===== config.mk =====
export PLATFORM = asap7
export DESIGN_NAME = event_core_flat
export DESIGN_NICKNAME = d
export VERILOG_FILES = /design/src/rtl/event_core_if.sv /design/src/rtl/event_core.sv /design/src/flat_wrapper.sv
export SDC_FILE = /design/constraint.sdc
export NUM_CORES = 1
export LEC_CHECK = 0
export BUFFER_PORTS_ARGS = -buffer_cell BUFx4_ASAP7_75t_R
export CAP_MARGIN = 20
export CORE_MARGIN = 0.75
export CORE_UTILIZATION = 50
export CORNER = BC
export DETAILED_ROUTE_END_ITERATION = 12
export PLACE_DENSITY = 0.77
export SLEW_MARGIN = 20
export SYNTH_ARGS = -nofsm -noshare
export SYNTH_HDL_FRONTEND = slang
export SYNTH_SLANG_ARGS = --single-unit

===== constraint.sdc =====
# times in ps, capacitances in fF
create_clock -name clk -period 290 [get_ports clk]
set_input_delay 14.5 -clock clk [delete_from_list [all_inputs] [get_ports clk]]
set_output_delay 14.5 -clock clk [all_outputs]
set_load 2 [all_outputs]

===== src/rtl/event_core_if.sv =====
// Dispatch/return signal bundle of one event_core: dispatcher input, monitor stall/GVT, queue return path.
interface event_core_if #(
    parameter int MSG_WID  = 32,
    parameter int TIME_WID = 16,
    parameter int NB_CORE  = 2
);
    logic [MSG_WID-1:0]  in_msg;
    logic                in_vld;
    logic                in_rdy;
    logic                stall;
    logic [TIME_WID-1:0] gvt;
    logic                gvt_vld;
    logic [MSG_WID-1:0]  out_msg;
    logic                out_vld;
    logic                out_rdy;
    logic [NB_CORE-1:0]  out_core_id;
    logic [15:0]         evt_count;
    logic                caus_err;

    modport master (
        output in_msg, in_vld, stall, gvt, gvt_vld, out_rdy,
        input  in_rdy, out_msg, out_vld, out_core_id, evt_count, caus_err
    );

    modport slave (
        input  in_msg, in_vld, stall, gvt, gvt_vld, out_rdy,
        output in_rdy, out_msg, out_vld, out_core_id, evt_count, caus_err
    );
endinterface


===== src/rtl/event_core.sv =====
// Processing-element endpoint: accepts one event, waits out the monitor stall, models LP processing,
// then returns one LFSR-generated event. Optional causality check under EVENT_CORE_CAUSALITY_CHK_EN.
module event_core #(
    parameter int CORE_ID     = 0,
    parameter int NUM_CORE    = 4,
    parameter int NUM_LP      = 8,
    parameter int TIME_WID    = 16,
    parameter int MSG_WID     = 32,
    parameter int PROC_CYCLES = 4
) (
    input logic         clk,
    input logic         reset_n,
    event_core_if.slave bus
);
    localparam int          NB_LP     = $clog2(NUM_LP);
    localparam int          NB_CORE   = $clog2(NUM_CORE);
    localparam int          CNT_WID   = (PROC_CYCLES > 1) ? $clog2(PROC_CYCLES) : 1;
    localparam logic [15:0] LFSR_SEED = 16'hACE1 ^ 16'(CORE_ID);
    localparam logic [15:0] LFSR_TAPS = 16'hB400;

    typedef enum logic [1:0] {
        S_IDLE,
        S_CHECK,
        S_PROC,
        S_SEND
    } state_t;

    state_t              r_state;
    state_t              w_state_next;
    logic [15:0]         r_lfsr;
    logic [15:0]         w_lfsr_next;
    logic [CNT_WID-1:0]  r_cnt;
    logic [MSG_WID-1:0]  r_out_msg;
    logic [MSG_WID-1:0]  w_gen_msg;
    logic [15:0]         r_evt_count;
    logic                w_in_rdy;
    logic                w_out_vld;
    logic                w_accept;
    logic                w_send_done;
    logic [TIME_WID-1:0] w_in_time;
    logic [4:0]          w_delta;
    logic [TIME_WID:0]   w_time_sum;
    logic [TIME_WID-1:0] w_new_time;

    assign w_in_time   = bus.in_msg[TIME_WID-1:0];
    assign w_lfsr_next = {1'b0, r_lfsr[15:1]} ^ (r_lfsr[0] ? LFSR_TAPS : 16'h0000);
    assign w_delta     = {1'b0, w_lfsr_next[3:0]} + 5'd1;
    assign w_time_sum  = {1'b0, w_in_time} + (TIME_WID+1)'(w_delta);
    assign w_new_time  = w_time_sum[TIME_WID] ? '1 : w_time_sum[TIME_WID-1:0];

    always_comb begin
        w_gen_msg                      = '0;
        w_gen_msg[TIME_WID-1:0]        = w_new_time;
        w_gen_msg[TIME_WID +: NB_LP]   = w_lfsr_next[4 +: NB_LP];
    end

    always_ff @(posedge clk or negedge reset_n) begin
        if (!reset_n) begin
            r_state <= S_IDLE;
        end else begin
            // NOTE: sequential state uses non-blocking assignment so every flop samples pre-edge values.
            r_state <= w_state_next;
        end
    end

    always_comb begin
        // NOTE: every output of this block gets a default first, so no path can infer a latch.
        w_state_next = r_state;
        w_in_rdy     = 1'b0;
        w_out_vld    = 1'b0;
        case (r_state)
            S_IDLE: begin
                w_in_rdy = 1'b1;
                if (bus.in_vld) w_state_next = S_CHECK;
            end
            S_CHECK: begin
                if (!bus.stall) w_state_next = S_PROC;
            end
            S_PROC: begin
                if (r_cnt == '0) w_state_next = S_SEND;
            end
            S_SEND: begin
                w_out_vld = 1'b1;
                if (bus.out_rdy) w_state_next = S_IDLE;
            end
            default: w_state_next = S_IDLE;
        endcase
    end

    assign w_accept    = w_in_rdy & bus.in_vld;
    assign w_send_done = w_out_vld & bus.out_rdy;

    // The generated event is fixed at accept time, which keeps out_msg stable for the whole of SEND.
    always_ff @(posedge clk or negedge reset_n) begin
        if (!reset_n) begin
            r_lfsr      <= LFSR_SEED;
            r_out_msg   <= '0;
            r_cnt       <= '0;
            r_evt_count <= '0;
        end else begin
            if (w_accept) begin
                r_lfsr    <= w_lfsr_next;
                r_out_msg <= w_gen_msg;
            end
            if (r_state == S_CHECK && !bus.stall) begin
                r_cnt <= CNT_WID'(PROC_CYCLES - 1);
            end else if (r_state == S_PROC) begin
                r_cnt <= r_cnt - CNT_WID'(1);
            end
            if (w_send_done) r_evt_count <= r_evt_count + 16'd1;
        end
    end

    assign bus.in_rdy      = w_in_rdy;
    assign bus.out_vld     = w_out_vld;
    assign bus.out_msg     = r_out_msg;
    assign bus.out_core_id = NB_CORE'(CORE_ID);
    assign bus.evt_count   = r_evt_count;

`ifdef EVENT_CORE_CAUSALITY_CHK_EN
    logic r_caus_err;
    logic w_unused_bits;

    always_ff @(posedge clk or negedge reset_n) begin
        if (!reset_n) begin
            r_caus_err <= 1'b0;
        end else if (w_accept && bus.gvt_vld && (w_in_time < bus.gvt)) begin
            r_caus_err <= 1'b1;
        end
    end

    assign bus.caus_err  = r_caus_err;
    assign w_unused_bits = ^bus.in_msg[MSG_WID-1:TIME_WID];
`else
    logic w_unused_bits;

    assign bus.caus_err  = 1'b0;
    assign w_unused_bits = ^{bus.in_msg[MSG_WID-1:TIME_WID], bus.gvt, bus.gvt_vld};
`endif
endmodule


===== src/flat_wrapper.sv =====
// flat-port wrapper written by rule: the top's interface ports become plain ports
module event_core_flat 
#(
    parameter int CORE_ID     = 0,
    parameter int NUM_CORE    = 4,
    parameter int NUM_LP      = 8,
    parameter int TIME_WID    = 16,
    parameter int MSG_WID     = 32,
    parameter int PROC_CYCLES = 4
)
  (clk, reset_n, bus_in_msg, bus_in_vld, bus_stall, bus_gvt, bus_gvt_vld, bus_out_rdy, bus_in_rdy, bus_out_msg, bus_out_vld, bus_out_core_id, bus_evt_count, bus_caus_err);
  event_core_if #(.MSG_WID(MSG_WID), .TIME_WID(TIME_WID), .NB_CORE($clog2(NUM_CORE))) bus_i ();
  input logic clk;
  input logic reset_n;
  input wire logic [$bits(bus_i.in_msg)-1:0] bus_in_msg;
  input wire logic [$bits(bus_i.in_vld)-1:0] bus_in_vld;
  input wire logic [$bits(bus_i.stall)-1:0] bus_stall;
  input wire logic [$bits(bus_i.gvt)-1:0] bus_gvt;
  input wire logic [$bits(bus_i.gvt_vld)-1:0] bus_gvt_vld;
  input wire logic [$bits(bus_i.out_rdy)-1:0] bus_out_rdy;
  output wire logic [$bits(bus_i.in_rdy)-1:0] bus_in_rdy;
  output wire logic [$bits(bus_i.out_msg)-1:0] bus_out_msg;
  output wire logic [$bits(bus_i.out_vld)-1:0] bus_out_vld;
  output wire logic [$bits(bus_i.out_core_id)-1:0] bus_out_core_id;
  output wire logic [$bits(bus_i.evt_count)-1:0] bus_evt_count;
  output wire logic [$bits(bus_i.caus_err)-1:0] bus_caus_err;
  assign bus_i.in_msg = bus_in_msg;
  assign bus_i.in_vld = bus_in_vld;
  assign bus_i.stall = bus_stall;
  assign bus_i.gvt = bus_gvt;
  assign bus_i.gvt_vld = bus_gvt_vld;
  assign bus_i.out_rdy = bus_out_rdy;
  assign bus_in_rdy = bus_i.in_rdy;
  assign bus_out_msg = bus_i.out_msg;
  assign bus_out_vld = bus_i.out_vld;
  assign bus_out_core_id = bus_i.out_core_id;
  assign bus_evt_count = bus_i.evt_count;
  assign bus_caus_err = bus_i.caus_err;
  event_core #(.CORE_ID(CORE_ID), .NUM_CORE(NUM_CORE), .NUM_LP(NUM_LP), .TIME_WID(TIME_WID), .MSG_WID(MSG_WID), .PROC_CYCLES(PROC_CYCLES)) u_core (.clk(clk), .reset_n(reset_n), .bus(bus_i));
endmodule

==> metrics.md, run 1 <==
| Metric | Value |
|---|---|
| Status | `completed` |
| Sequential-to-total area share from yosys stat | `between 40% and 50%` |
| Critical path type | `reg -> reg` |
| Gr ovfl total | `0` |
| DR vias | `2991` |
| N_diodes | `0` |
| M2 wire length | `about 270 um` |
| Initial Utilization | `between 50% and 60%` |
| Internal power | `823 uW` |
| Pin count of the biggest net entering global routing | `46` |
| Max_slew headroom | `between 60% and 70%` |
| Avg Cell Area, Syn | `~0.15 sq um` |
| Power Dens Cells | `~23000 nW/um^2` |
| Root buf cell | `BUFx2` |
| Setup Buffers After CTS | `0` |
| CTS tree | `done` |
| Tightest Pin Transition | `roughly 120 ps` |
| WP data required | `319 ps` |
| Fraction of layout cells with a size suffix above 1 | `between 30% and 40%` |
| Seq pwr share | `42.4%` |
| WL/cell | `roughly 1.5 um` |
| M3 WL post-DR | `around 370 um` |
| DRC Markers | `0` |
| Synth Warn # | `1` |
| R2r endpoint | `u_core.bus.out_msg[10]` |
| Core Util, Final | `~64%` |
| Drt pass-1 iters | `4` |
| Post-CTS Hold Fix Bufs | `13` |
| CP Data Arrival Time | `~300 ps` |
| Clock transition at the registers of the reported paths | `34 ps` |
| Placed insts | `roughly 460` |
| Distinct cells, synth | `41` |
| Worst Hold Depth | `4` |
| Combinational Power Share | `between 40% and 50%` |
| Reg-to-reg startpoint | `u_core.r_lfsr[1]` |
| Synthesized flop and latch total | `54` |
| Routed wl M4 | `between 70 and 80 um` |
| Post-Route Skew | `between 3 and 4 ps` |
| DR iter-0 viols | `between 90 and 100` |
| Critical path startpoint category | `flip-flop` |
| Reg-to-reg slack, setup | `about 19 ps` |
| Min setup slack post-route | `between 15 and 20 ps` |
| Die Ht | `about 11 um` |
| Switching part of the total power | `~35%` |
| Commonest non-fill, non-tap cell in the layout | `BUFx4` |
| Clock Latency Late Sink | `42 ps` |
| CP Cell Sequence | `AND2x2 -> FAx1 -> OR2x2 -> AO221x1 -> AND4x1 -> NOR2x1 -> AOI22x1` |
| Psw | `between 400 and 500 uW` |
| RSZ-0062 raised after global routing | `false` |
| Post-Route WL | `about 750 um` |
| Sum Neg Setup Slack | `0 ps` |
| Clock sinks | `54` |
| Final setup violation count | `0` |
| Ys async rst share | `100%` |
| CTS HTree Levels | `2` |
| Max VDD drop | `between 5 and 6 mV` |
| Peak Freq | `about 3700 MHz` |
| Crit share post-route | `around 94%` |
| Clock Power Share | `9.9%` |
| Via density | `a little over 6` |
| Core box area | `around 86 sq um` |
| DP HPWL | `about 570 um` |
| Main synth FF type | `DFFASRHQNx1` |
| Max-cap violations | `0` |
| CP max stage delay | `between 50 and 60 ps` |
| Post_cts resized | `0` |
| Critical path peak fanout | `10` |
| LEAKAGE | `0.0289 uW` |
| Port buffer count | `between 50 and 60` |
| Fin nets | `470` |
| ANT nets after route | `0` |
| Cell depth of the worst flop-to-flop path | `7` |
| Vias in the first global route | `2852` |
| Die width | `10.9 um` |
| Final hold violations | `0` |
| Row count | `34` |
| Pre-CTS setup slack | `26.7 ps` |
| CTS buffer count | `5` |
| Post-synthesis instance total | `a little under 300` |
| Setup crit end kind | `flip-flop` |
| Commonest non-fill, non-tap cells in the layout | `BUFx4, DFFASRHQNx1, TIEHIx1` |
| Ports | `about 110` |
| Clock Path Buffers | `2` |
| Area Growth Syn to Fin | `23.7%` |
| Worst hold path type | `in -> reg` |
| Hold_sp | `bus_in_msg[11]` |
| Gr usage total | `approximately 7.9%` |
| First-pass GRT wire length | `1270 um` |
| Layout Cells excl Fill | `just under 500` |
| Fillers | `458` |
| Die ar. | `119 sq um` |
| Slowest cell on the critical path | `DFFASRHQNx1` |
| Pins Over Slew Limit | `0` |
| Post-Syn Area | `roughly 44 sq um` |
| Final Wtd Congestion | `around 0.55` |
| Worst Hold Path EP | `u_core.bus.out_msg[11]` |
| Min Tclk post-route | `about 270 ps` |
## power groups by stage
stage / registers, uW / clock network [uW] / logic (uW)
6_report: 541 / 127 / 607
4_1_cts: 542 / 129 / 611
5_1_grt: 550 / 136 / 635
3_5_place_dp: 551 / 0 / 602
3_3_place_gp: 549 / 0 / 596
2_1_floorplan: 529 / 0 / 458
## critical path, delay by kind of cell (launching register included)
kind                     cells  cell delay [ps]
AND/OR/NAND/NOR              4              111
AO/OA/AOI/OAI                2               60
flip-flops                   1               56
adder cells (fa/ha/maj)      1               26
## worst max path at each step
stage / start / to / cells past startpoint
after global placement: u_core.r_lfsr[1] / u_core.bus.out_msg[2] / 7
final: u_core.r_lfsr[1] / u_core.bus.out_msg[10] / 7
after CTS: u_core.r_lfsr[1] / u_core.bus.out_msg[8] / 7
after detailed placement: u_core.r_lfsr[1] / u_core.bus.out_msg[2] / 7
after global routing: u_core.r_lfsr[1] / u_core.bus.out_msg[2] / 7
after floorplan: u_core.r_lfsr[1] / u_core.bus.out_msg[0] / 8
## cell usage after synthesis (2+ instances only)
library cell | n | share of area (%)
AND2x2 | 18 | 3.6
DFFASRHQNx1 | 54 | 46
INVx1 | 46 | 4.6
OR5x1 | 4 | 1.1
AO21x1 | 2 | 0.40
XNOR2x1 | 3 | 1.2
AND5x1 | 5 | 1.3
XOR2x2 | 4 | 1.5
NAND2x1 | 14 | 2.8
OAI22x1 | 3 | 0.99
OR3x1 | 5 | 0.99
AOI22x1 | 9 | 3.0
NOR2x1 | 4 | 0.79
AND3x1 | 11 | 2.2
AOI211x1 | 2 | 0.79
AO22x1 | 2 | 0.59
OR2x2 | 5 | 0.99
OR3x4 | 2 | 0.59
OAI21x1 | 3 | 0.79
XNOR2x2 | 19 | 6.9
BUFx2 | 25 | 4.1
AO221x1 | 2 | 0.66
OA21x2 | 11 | 2.5
AOI21x1 | 16 | 4.2
AND4x1 | 5 | 1.2
OA211x2 | 2 | 0.53
OA22x2 | 4 | 1.3
## sequential cells by signal, summed over array words and instances (netlist names)
signal                flops
u_core.r_cnt              2
u_core.r_lfsr            16
u_core.bus.evt_count     16
u_core.bus.out_msg       18
u_core.r_state            2
## per-stage QoR
| stage | instance area (sq um) | hold WS [ps] | total power, uW |
|---|---|---|---|
| after floorplan | 47.1 | -11.3 | 987 |
| final | 54.6 | 3.04 | 1270 |
| after global routing | 54.6 | 0.743 | 1320 |
| after global placement | 53.1 | 37.4 | 1150 |
| after detailed placement | 53.1 | 36.8 | 1150 |
| after CTS | 54.6 | 1.82 | 1280 |
## layout make-up
cell class / count / area [sq um] / area share, %
clock buffer: 6 / 0.539 / 0.988
clock inverter: 1 / 0.0729 / 0.133
multi-input combinational: 163 / 19.3 / 35.3
timing repair buffer: 74 / 7.12 / 13.0
sequential: 54 / 20.5 / 37.5
inverter: 47 / 2.07 / 3.79
tie: 70 / 3.06 / 5.61
tap: 68 / 1.98 / 3.63
## kinds of logic after synthesis
group / after synthesis / share of synthesized area [%]
and+or+nand+nor: 76 / 16.2
buffers and inverters: 75 / 9.74
AOI/OAI and AO/OA: 60 / 17.5
DFF: 54 / 46.4
xor gates and xnor gates: 26 / 9.54
other: 2 / 0.198
adders and majority gates: 1 / 0.462
## routing by layer
layer / vias to the layer above / GRT usage (%) / share of wire (%)
M6: 0 / 0 / 0
M7: - / 0 / 0
M1: 1122 / - / -
M3: 167 / 15.6 / 50
M2: 1650 / 17.8 / 36
M4: 52 / 2.74 / 9.6
M5: 0 / 2.54 / 4.0
Note: power is estimated with default switching activity, not from simulation.
==> run 2: changes to the inputs <==
Settings changed: BUFFER_PORTS_ARGS -buffer_cell BUFx4_ASAP7_75t_R to unset, CORE_UTILIZATION 50 to 40, DONT_BUFFER_PORTS set to 1, PLACE_DENSITY 0.77 to 0.55, SLEW_MARGIN 20 to unset.
==> run 2 against run 1 <==
The flow now finishes with violations (hold timing). Core utilization fell by 15 points. Clock-buffer cell count fell by 1. Final area fell by 4.5%. Register-to-register slack got worse by 10 ps. Critical path type unchanged. Clock skew rose by 2.8 ps. Wire length rose by 6.6%. Non-clock buffer count fell by 19. Sequential power barely moved. Cell count fell by 2.1%. Total power fell by 5.3%. Combinational power fell by 14%. Flip-flop and latch count did not move.
==> metrics.md, run 2 (synthesis gave the netlist of run 1 again) <==
| Metric | Value |
|---|---|
| RSZ-0062 raised after global routing | `false (unchanged)` |
| Die Ht | `12.0 um (was 10.9 um)` |
| Register area | `20.5 sq um (unchanged)` |
| Root buf cell | `BUFx2 (unchanged)` |
| Fraction of layout cells with a size suffix above 1 | `34.3% (was 36.9%)` |
| WL/cell | `1.68 um (was 1.55 um)` |
| Post-Route Skew | `6.53 ps (was 3.77 ps)` |
| Drt pass-1 iters | `4 (unchanged)` |
| Final Wtd Congestion | `0.557 (was 0.552)` |
| CTS HTree Levels | `2 (unchanged)` |
| Final hold violations | `3 (was 0)` |
| Max VDD drop | `6.33 mV (was 5.33 mV)` |
| Hold slack | `-3.92 ps (was 3.04 ps)` |
| Worst path bufs/invs | `1 (was 0)` |
| Fillers | `585 (was 458)` |
| Peak Freq | `3550 MHz (was 3680 MHz)` |
| Die ar. | `144 sq um (was 119 sq um)` |
| DRC Markers | `0 (unchanged)` |
| Die width | `12.0 um (was 10.9 um)` |
| Fin nets | `451 (was 470)` |
| Area Growth Syn to Fin | `18.1% (was 23.7%)` |
| Clock sinks | `54 (unchanged)` |
| Sum Neg Setup Slack | `0 ps (unchanged)` |
| Max_slew headroom | `39.6% (was 62.7%)` |
| DR iter-0 viols | `56 (was 93)` |
| Most used cell, CP | `OR2x2` |
| Gr usage total | `6.82% (was 7.91%)` |
| Max-cap violations | `0 (unchanged)` |
| Min Tclk post-route | `282 ps (was 271 ps)` |
| Failing checks | `hold timing` |
| Initial Utilization | `41.1% (was 51.5%)` |
| N_diodes | `0 (unchanged)` |
| CTS tree | `done (unchanged)` |
| Commonest non-fill, non-tap cells in the layout | `BUFx2, DFFASRHQNx1, TIEHIx1 (was BUFx4, DFFASRHQNx1, TIEHIx1)` |
| Clock transition at the registers of the reported paths | `42 ps (was 34 ps)` |
| WP data required | `323 ps (was 319 ps)` |
| Core box area | `107 sq um (was 85.8 sq um)` |
| Top Family by Delay on Critical Path | `simple AND/OR/NAND/NOR gates (unchanged)` |
| Port buffer count | `0 (was 57)` |
| CTS buffer count | `5 (unchanged)` |
| DP HPWL | `564 um (was 566 um)` |
| Clock Latency Late Sink | `47 ps (was 42 ps)` |
| Setup crit end kind | `flip-flop (unchanged)` |
| Pins Over Slew Limit | `0 (unchanged)` |
| Critical path startpoint category | `flip-flop (unchanged)` |
| CP max stage delay | `60 ps (was 56 ps)` |
| First-pass GRT wire length | `1310 um (was 1270 um)` |
| LEAKAGE | `0.0258 uW (was 0.0289 uW)` |
| CP Data Arrival Time | `315 ps (was 300 ps)` |
| Crit share post-route | `97.2% (was 93.6%)` |
| Gr ovfl total | `0 (unchanged)` |
| Max FFs per register | `18 (unchanged)` |
| Pin count of the biggest net entering global routing | `55 (was 46)` |
| CP Cell Sequence | `AND2x2 -> FAx1 -> OR2x2 -> AO221x1 -> AND4x1 -> OR2x2 -> OA31x2 -> BUFx2 (was AND2x2 -> FAx1 -> OR2x2 -> AO221x1 -> AND4x1 -> NOR2x1 -> AOI22x1)` |
| Via density | `6.11 (was 6.19)` |
| Clock Path Buffers | `2 (unchanged)` |
| Power Dens Cells | `23100 nW/um^2 (was 23300 nW/um^2)` |
| ANT nets after route | `0 (unchanged)` |
| Setup Buffers After CTS | `0 (unchanged)` |
| Post-Route WL | `796 um (was 747 um)` |
| Final setup violation count | `0 (unchanged)` |
| Commonest non-fill, non-tap cell in the layout | `BUFx2 (was BUFx4)` |
| Critical path peak fanout | `10 (unchanged)` |
| Multi-input combinational cell area | `19.4 sq um (was 19.3 sq um)` |
| Vias in the first global route | `2801 (was 2852)` |
| Status | `finished, violations left (was completed)` |
| Worst hold path type | `in -> async (was in -> reg)` |
| Slowest cell on the critical path | `DFFASRHQNx1 (unchanged)` |
| Tightest Pin Transition | `193 ps (was 119 ps)` |
| DR vias | `2889 (was 2991)` |
| Row count | `38 (was 34)` |
| Ports | `107 (unchanged)` |
| Critical path type | `reg -> reg (unchanged)` |
run 2: path summary, 6_finish.rpt:
check | start | to | cells after the start | slack (ps)
max reg2reg | u_core.r_lfsr[1] | u_core.bus.out_msg[11] | 8 | 8
min reg2reg | u_core.bus.out_msg[3] | u_core.bus.out_msg[3] | 1 | 38
min in group clk | bus_in_msg[1] | u_core.bus.out_msg[1] | 4 | 4
max | u_core.r_lfsr[1] | u_core.bus.out_msg[11] | 8 | 8
min | reset_n | u_core.bus.evt_count[13] | 1 | -4
max in group asynchronous | reset_n | u_core.r_lfsr[0] | 1 | 213
run 2: metrics by stage:
| stage | cell area, sq um | setup slack, ps | std cells | power [uW] | utilization (%) |
|---|---|---|---|---|---|
| finish | 52.2 | 8.24 | 473 | 1210 | 48.5 |
| global route | 52.2 | 0.377 | 473 | 1260 | 48.5 |
| CTS | 52.0 | 2.11 | 472 | 1220 | 48.4 |
| detailed placement | 47.5 | 23.2 | 414 | 1010 | 44.2 |
| global placement | 47.5 | 24.3 | 414 | 1010 | 44.2 |
| floorplan | 47.1 | 51.0 | 362 | 987 | - |
run 2: metal layers:
| metal | track usage, % | up-vias | routed length [um] |
|---|---|---|---|
| M7 | 0 | - | 0 |
| M6 | 0 | 0 | 0 |
| M5 | 2.11 | 0 | 36 |
| M4 | 3.37 | 51 | 82 |
| M3 | 12.9 | 167 | 360 |
| M2 | 15.3 | 1587 | 316 |
| M1 | - | 1084 | - |
run 2: area by class of cell:
type                            instances  share of cell area (%)
Inverter                               47                    3.97
Tap cell                               76                    4.25
Clock buffer                            5                   0.699
Clock inverter                          3                    1.06
Sequential cell                        54                    39.2
Tie cell                               70                    5.87
Timing Repair Buffer                   55                    7.80
Multi-Input combinational cell        163                    37.1
run 2: power by group:
| part | internal [uW] | switching, uW |
|---|---|---|
| registers | 441 | 102 |
| clock network | 35.7 | 103 |
| logic | 269 | 256 |
| total | 746 | 461 |
run 2: what timing repair did:
item | CTS | global route
endpoints found under the setup margin | 0 | 5
endpoints found under the hold margin | 78 | 1
hold buffers | 50 | 1
gates resized for setup | 0 | 1
==> run 3: changes to the inputs <==
Settings changed: CORE_MARGIN 0.75 to unset.
==> run 3 against run 2 <==
The run now ends clean. Core utilization up 0.11 points. First-iteration DRC count is 5.4% higher. Clock-buffer cell count unchanged. Via count rose by 0.14%. Combinational power shrank 2%. Global-route usage decreased by 0.34 points. Wire length rose by 1.4%. Sequential share of layout area fell by 0.088 points. Setup slack improved by 16 ps. Sequential power increased by 1%. Highest routed layer unchanged.
==> metrics.md, run 3 (synthesis gave the netlist of run 1 again) <==
| Metric | Value |
|---|---|
| Drt pass-1 iters | `3 (was 4)` |
| CTS tree | `done (unchanged)` |
| Power Dens Cells | `23000 nW/um^2 (was 23100 nW/um^2)` |
| Critical path startpoint category | `flip-flop (unchanged)` |
| Vias in the first global route | `2666 (was 2801)` |
| Clock Path Buffers | `2 (unchanged)` |
| Fin nets | `450 (was 451)` |
| Die ar. | `156 sq um (was 144 sq um)` |
| Critical path peak fanout | `10 (unchanged)` |
| DP HPWL | `582 um (was 564 um)` |
| Post-Route WL | `807 um (was 796 um)` |
| Area Growth Syn to Fin | `18.4% (was 18.1%)` |
| Worst setup path endpoint | `u_core.bus.out_msg[11] (unchanged)` |
| Clock Latency Late Sink | `47 ps (about the same)` |
| Ports | `107 (unchanged)` |
| Total power | `1200 uW (was 1210 uW)` |
| Setup crit end kind | `flip-flop (unchanged)` |
| DR iter-0 viols | `59 (was 56)` |
| Design area | `52.3 sq um (was 52.2 sq um)` |
| Cell depth of the worst flop-to-flop path | `8 (unchanged)` |
| CTS HTree Levels | `2 (unchanged)` |
| ANT nets after route | `0 (unchanged)` |
| Commonest non-fill, non-tap cells in the layout | `BUFx2, DFFASRHQNx1, TIEHIx1 (unchanged)` |
| Initial Utilization | `41.1% (unchanged)` |
| M2 wire length | `301 um (was 316 um)` |
| Most used cell, CP | `OR2x2 (unchanged)` |
| Pins Over Slew Limit | `0 (unchanged)` |
| Peak Freq | `3770 MHz (was 3550 MHz)` |
| Max-cap violations | `0 (unchanged)` |
| Die width | `12.5 um (was 12.0 um)` |
| Pin count of the biggest net entering global routing | `55 (unchanged)` |
| Routed wl M4 | `87 um (was 82 um)` |
| Gr usage total | `6.48% (was 6.82%)` |
| CP Cell Sequence | `AND2x2 -> FAx1 -> OR2x2 -> AO221x1 -> AND4x1 -> OR2x2 -> OA31x2 -> BUFx2 (unchanged)` |
| DRC Markers | `0 (unchanged)` |
| Origin of the worst setup path | `u_core.r_lfsr[1] (unchanged)` |
| CP max stage delay | `50 ps (was 60 ps)` |
| Clock sinks | `54 (unchanged)` |
| Reg-to-reg startpoint | `u_core.r_lfsr[1] (unchanged)` |
| CP Data Arrival Time | `300 ps (was 315 ps)` |
| Die Ht | `12.5 um (was 12.0 um)` |
| Post-Route Skew | `5.41 ps (was 6.53 ps)` |
| Sum Neg Setup Slack | `0 ps (unchanged)` |
| LEAKAGE | `0.0257 uW (was 0.0258 uW)` |
| WL/cell | `1.71 um (was 1.68 um)` |
| Max FFs per register | `18 (unchanged)` |
| Max_slew headroom | `39.9% (was 39.6%)` |
| Via density | `6.13 (was 6.11)` |
| Crit share post-route | `91.5% (was 97.2%)` |
| Core box area | `107 sq um (unchanged)` |
| Final Wtd Congestion | `0.539 (was 0.557)` |
| RSZ-0062 raised after global routing | `false (unchanged)` |
| Reg-to-reg slack, setup | `25 ps (was 8 ps)` |
| Port buffer count | `0 (unchanged)` |
| Gr ovfl total | `0 (unchanged)` |
| Root buf cell | `BUFx2 (unchanged)` |
| WP data required | `325 ps (was 323 ps)` |
| DR vias | `2893 (was 2889)` |
| Critical path type | `reg -> reg (unchanged)` |
| Clock transition at the registers of the reported paths | `41 ps (was 42 ps)` |
| Commonest non-fill, non-tap cell in the layout | `BUFx2 (unchanged)` |
| Fraction of layout cells with a size suffix above 1 | `34.1% (was 34.3%)` |
| Min Tclk post-route | `265 ps (was 282 ps)` |
| M3 WL post-DR | `360 um (unchanged)` |
| R2r endpoint | `u_core.bus.out_msg[11] (unchanged)` |
| Tightest Pin Transition | `192 ps (was 193 ps)` |
| Max VDD drop | `5.46 mV (was 6.33 mV)` |
| Row count | `38 (unchanged)` |
| Final hold violations | `0 (was 3)` |
| Status | `completed (was finished, violations left)` |
| Dpl cell area | `47.4 sq um (was 47.5 sq um)` |
| CTS buffer count | `5 (unchanged)` |
| Worst hold path type | `in -> reg (was in -> async)` |
| N_diodes | `0 (unchanged)` |
| Slowest cell on the critical path | `DFFASRHQNx1 (unchanged)` |
| Final setup violation count | `0 (unchanged)` |
| First-pass GRT wire length | `1290 um (was 1310 um)` |
-- run 3: critical path: cells and delay by family, from the launching register on --
kind                     cells  cell delay, ps
adder cells (fa/ha/maj)      1              26
AND/OR/NAND/NOR              4             102
AO/OA/AOI/OAI                2              61
buffers and inverters        1              12
flip-flops                   1              50
-- run 3: what timing repair did --
item                                    in CTS  in global routing
hold endpoints to repair                    78                  4
endpoints found under the setup margin       0                  6
setup buffers                                0                  1
hold buffers                                48                  2
resized for setup                            0                  1
-- run 3: per-layer routing --
metal  global-route usage [%]  share of wire (%)
M2                       14.7                 37
M3                       11.7                 45
M4                       3.23                 11
M5                       2.50                7.1
M6                          0                  0
M7                          0                  0
-- run 3: worst min path at each step --
stage | depth (start not counted) | slack, ps | endpoint | from
4_1_cts | 4 | 0.7 | u_core.bus.out_msg[6] | bus_in_msg[6]
3_3_place_gp | 0 | -1 | u_core.bus.evt_count[13] | reset_n
2_1_floorplan | 0 | -11 | u_core.r_lfsr[0] | reset_n
5_1_grt | 3 | 0.3 | u_core.bus.out_msg[12] | bus_in_msg[12]
6_report | 4 | 1 | u_core.bus.out_msg[6] | bus_in_msg[6]
3_5_place_dp | 0 | -1 | u_core.bus.evt_count[13] | reset_n
-- run 3: through the flow --
step,instances,hold slack (ps),setup slack [ps],util (%)
after floorplan,362,-11.3,51.0,-
after global placement,413,-1.04,23.4,44.1
after detailed placement,413,-1.04,23.5,44.1
after CTS,469,0.680,2.56,48.4
after global routing,472,0.293,11.7,48.6
final,472,1.44,24.7,48.6
-- run 3: where the power goes --
part | internal (uW) | total [uW] | switching (uW)
sequential | 441 | 549 | 108
combinational | 265 | 513 | 248
clock | 35.4 | 140 | 104
-- run 3: layout make-up --
class / instances / area (sq um)
clock inverter: 3 / 0.744
inverter: 47 / 2.07
tap: 76 / 2.22
multi-input combinational: 163 / 19.4
fill: 594 / 55.2
tie: 70 / 3.06
sequential: 54 / 20.5
clock buffer: 5 / 0.365
timing repair buffer: 54 / 3.99
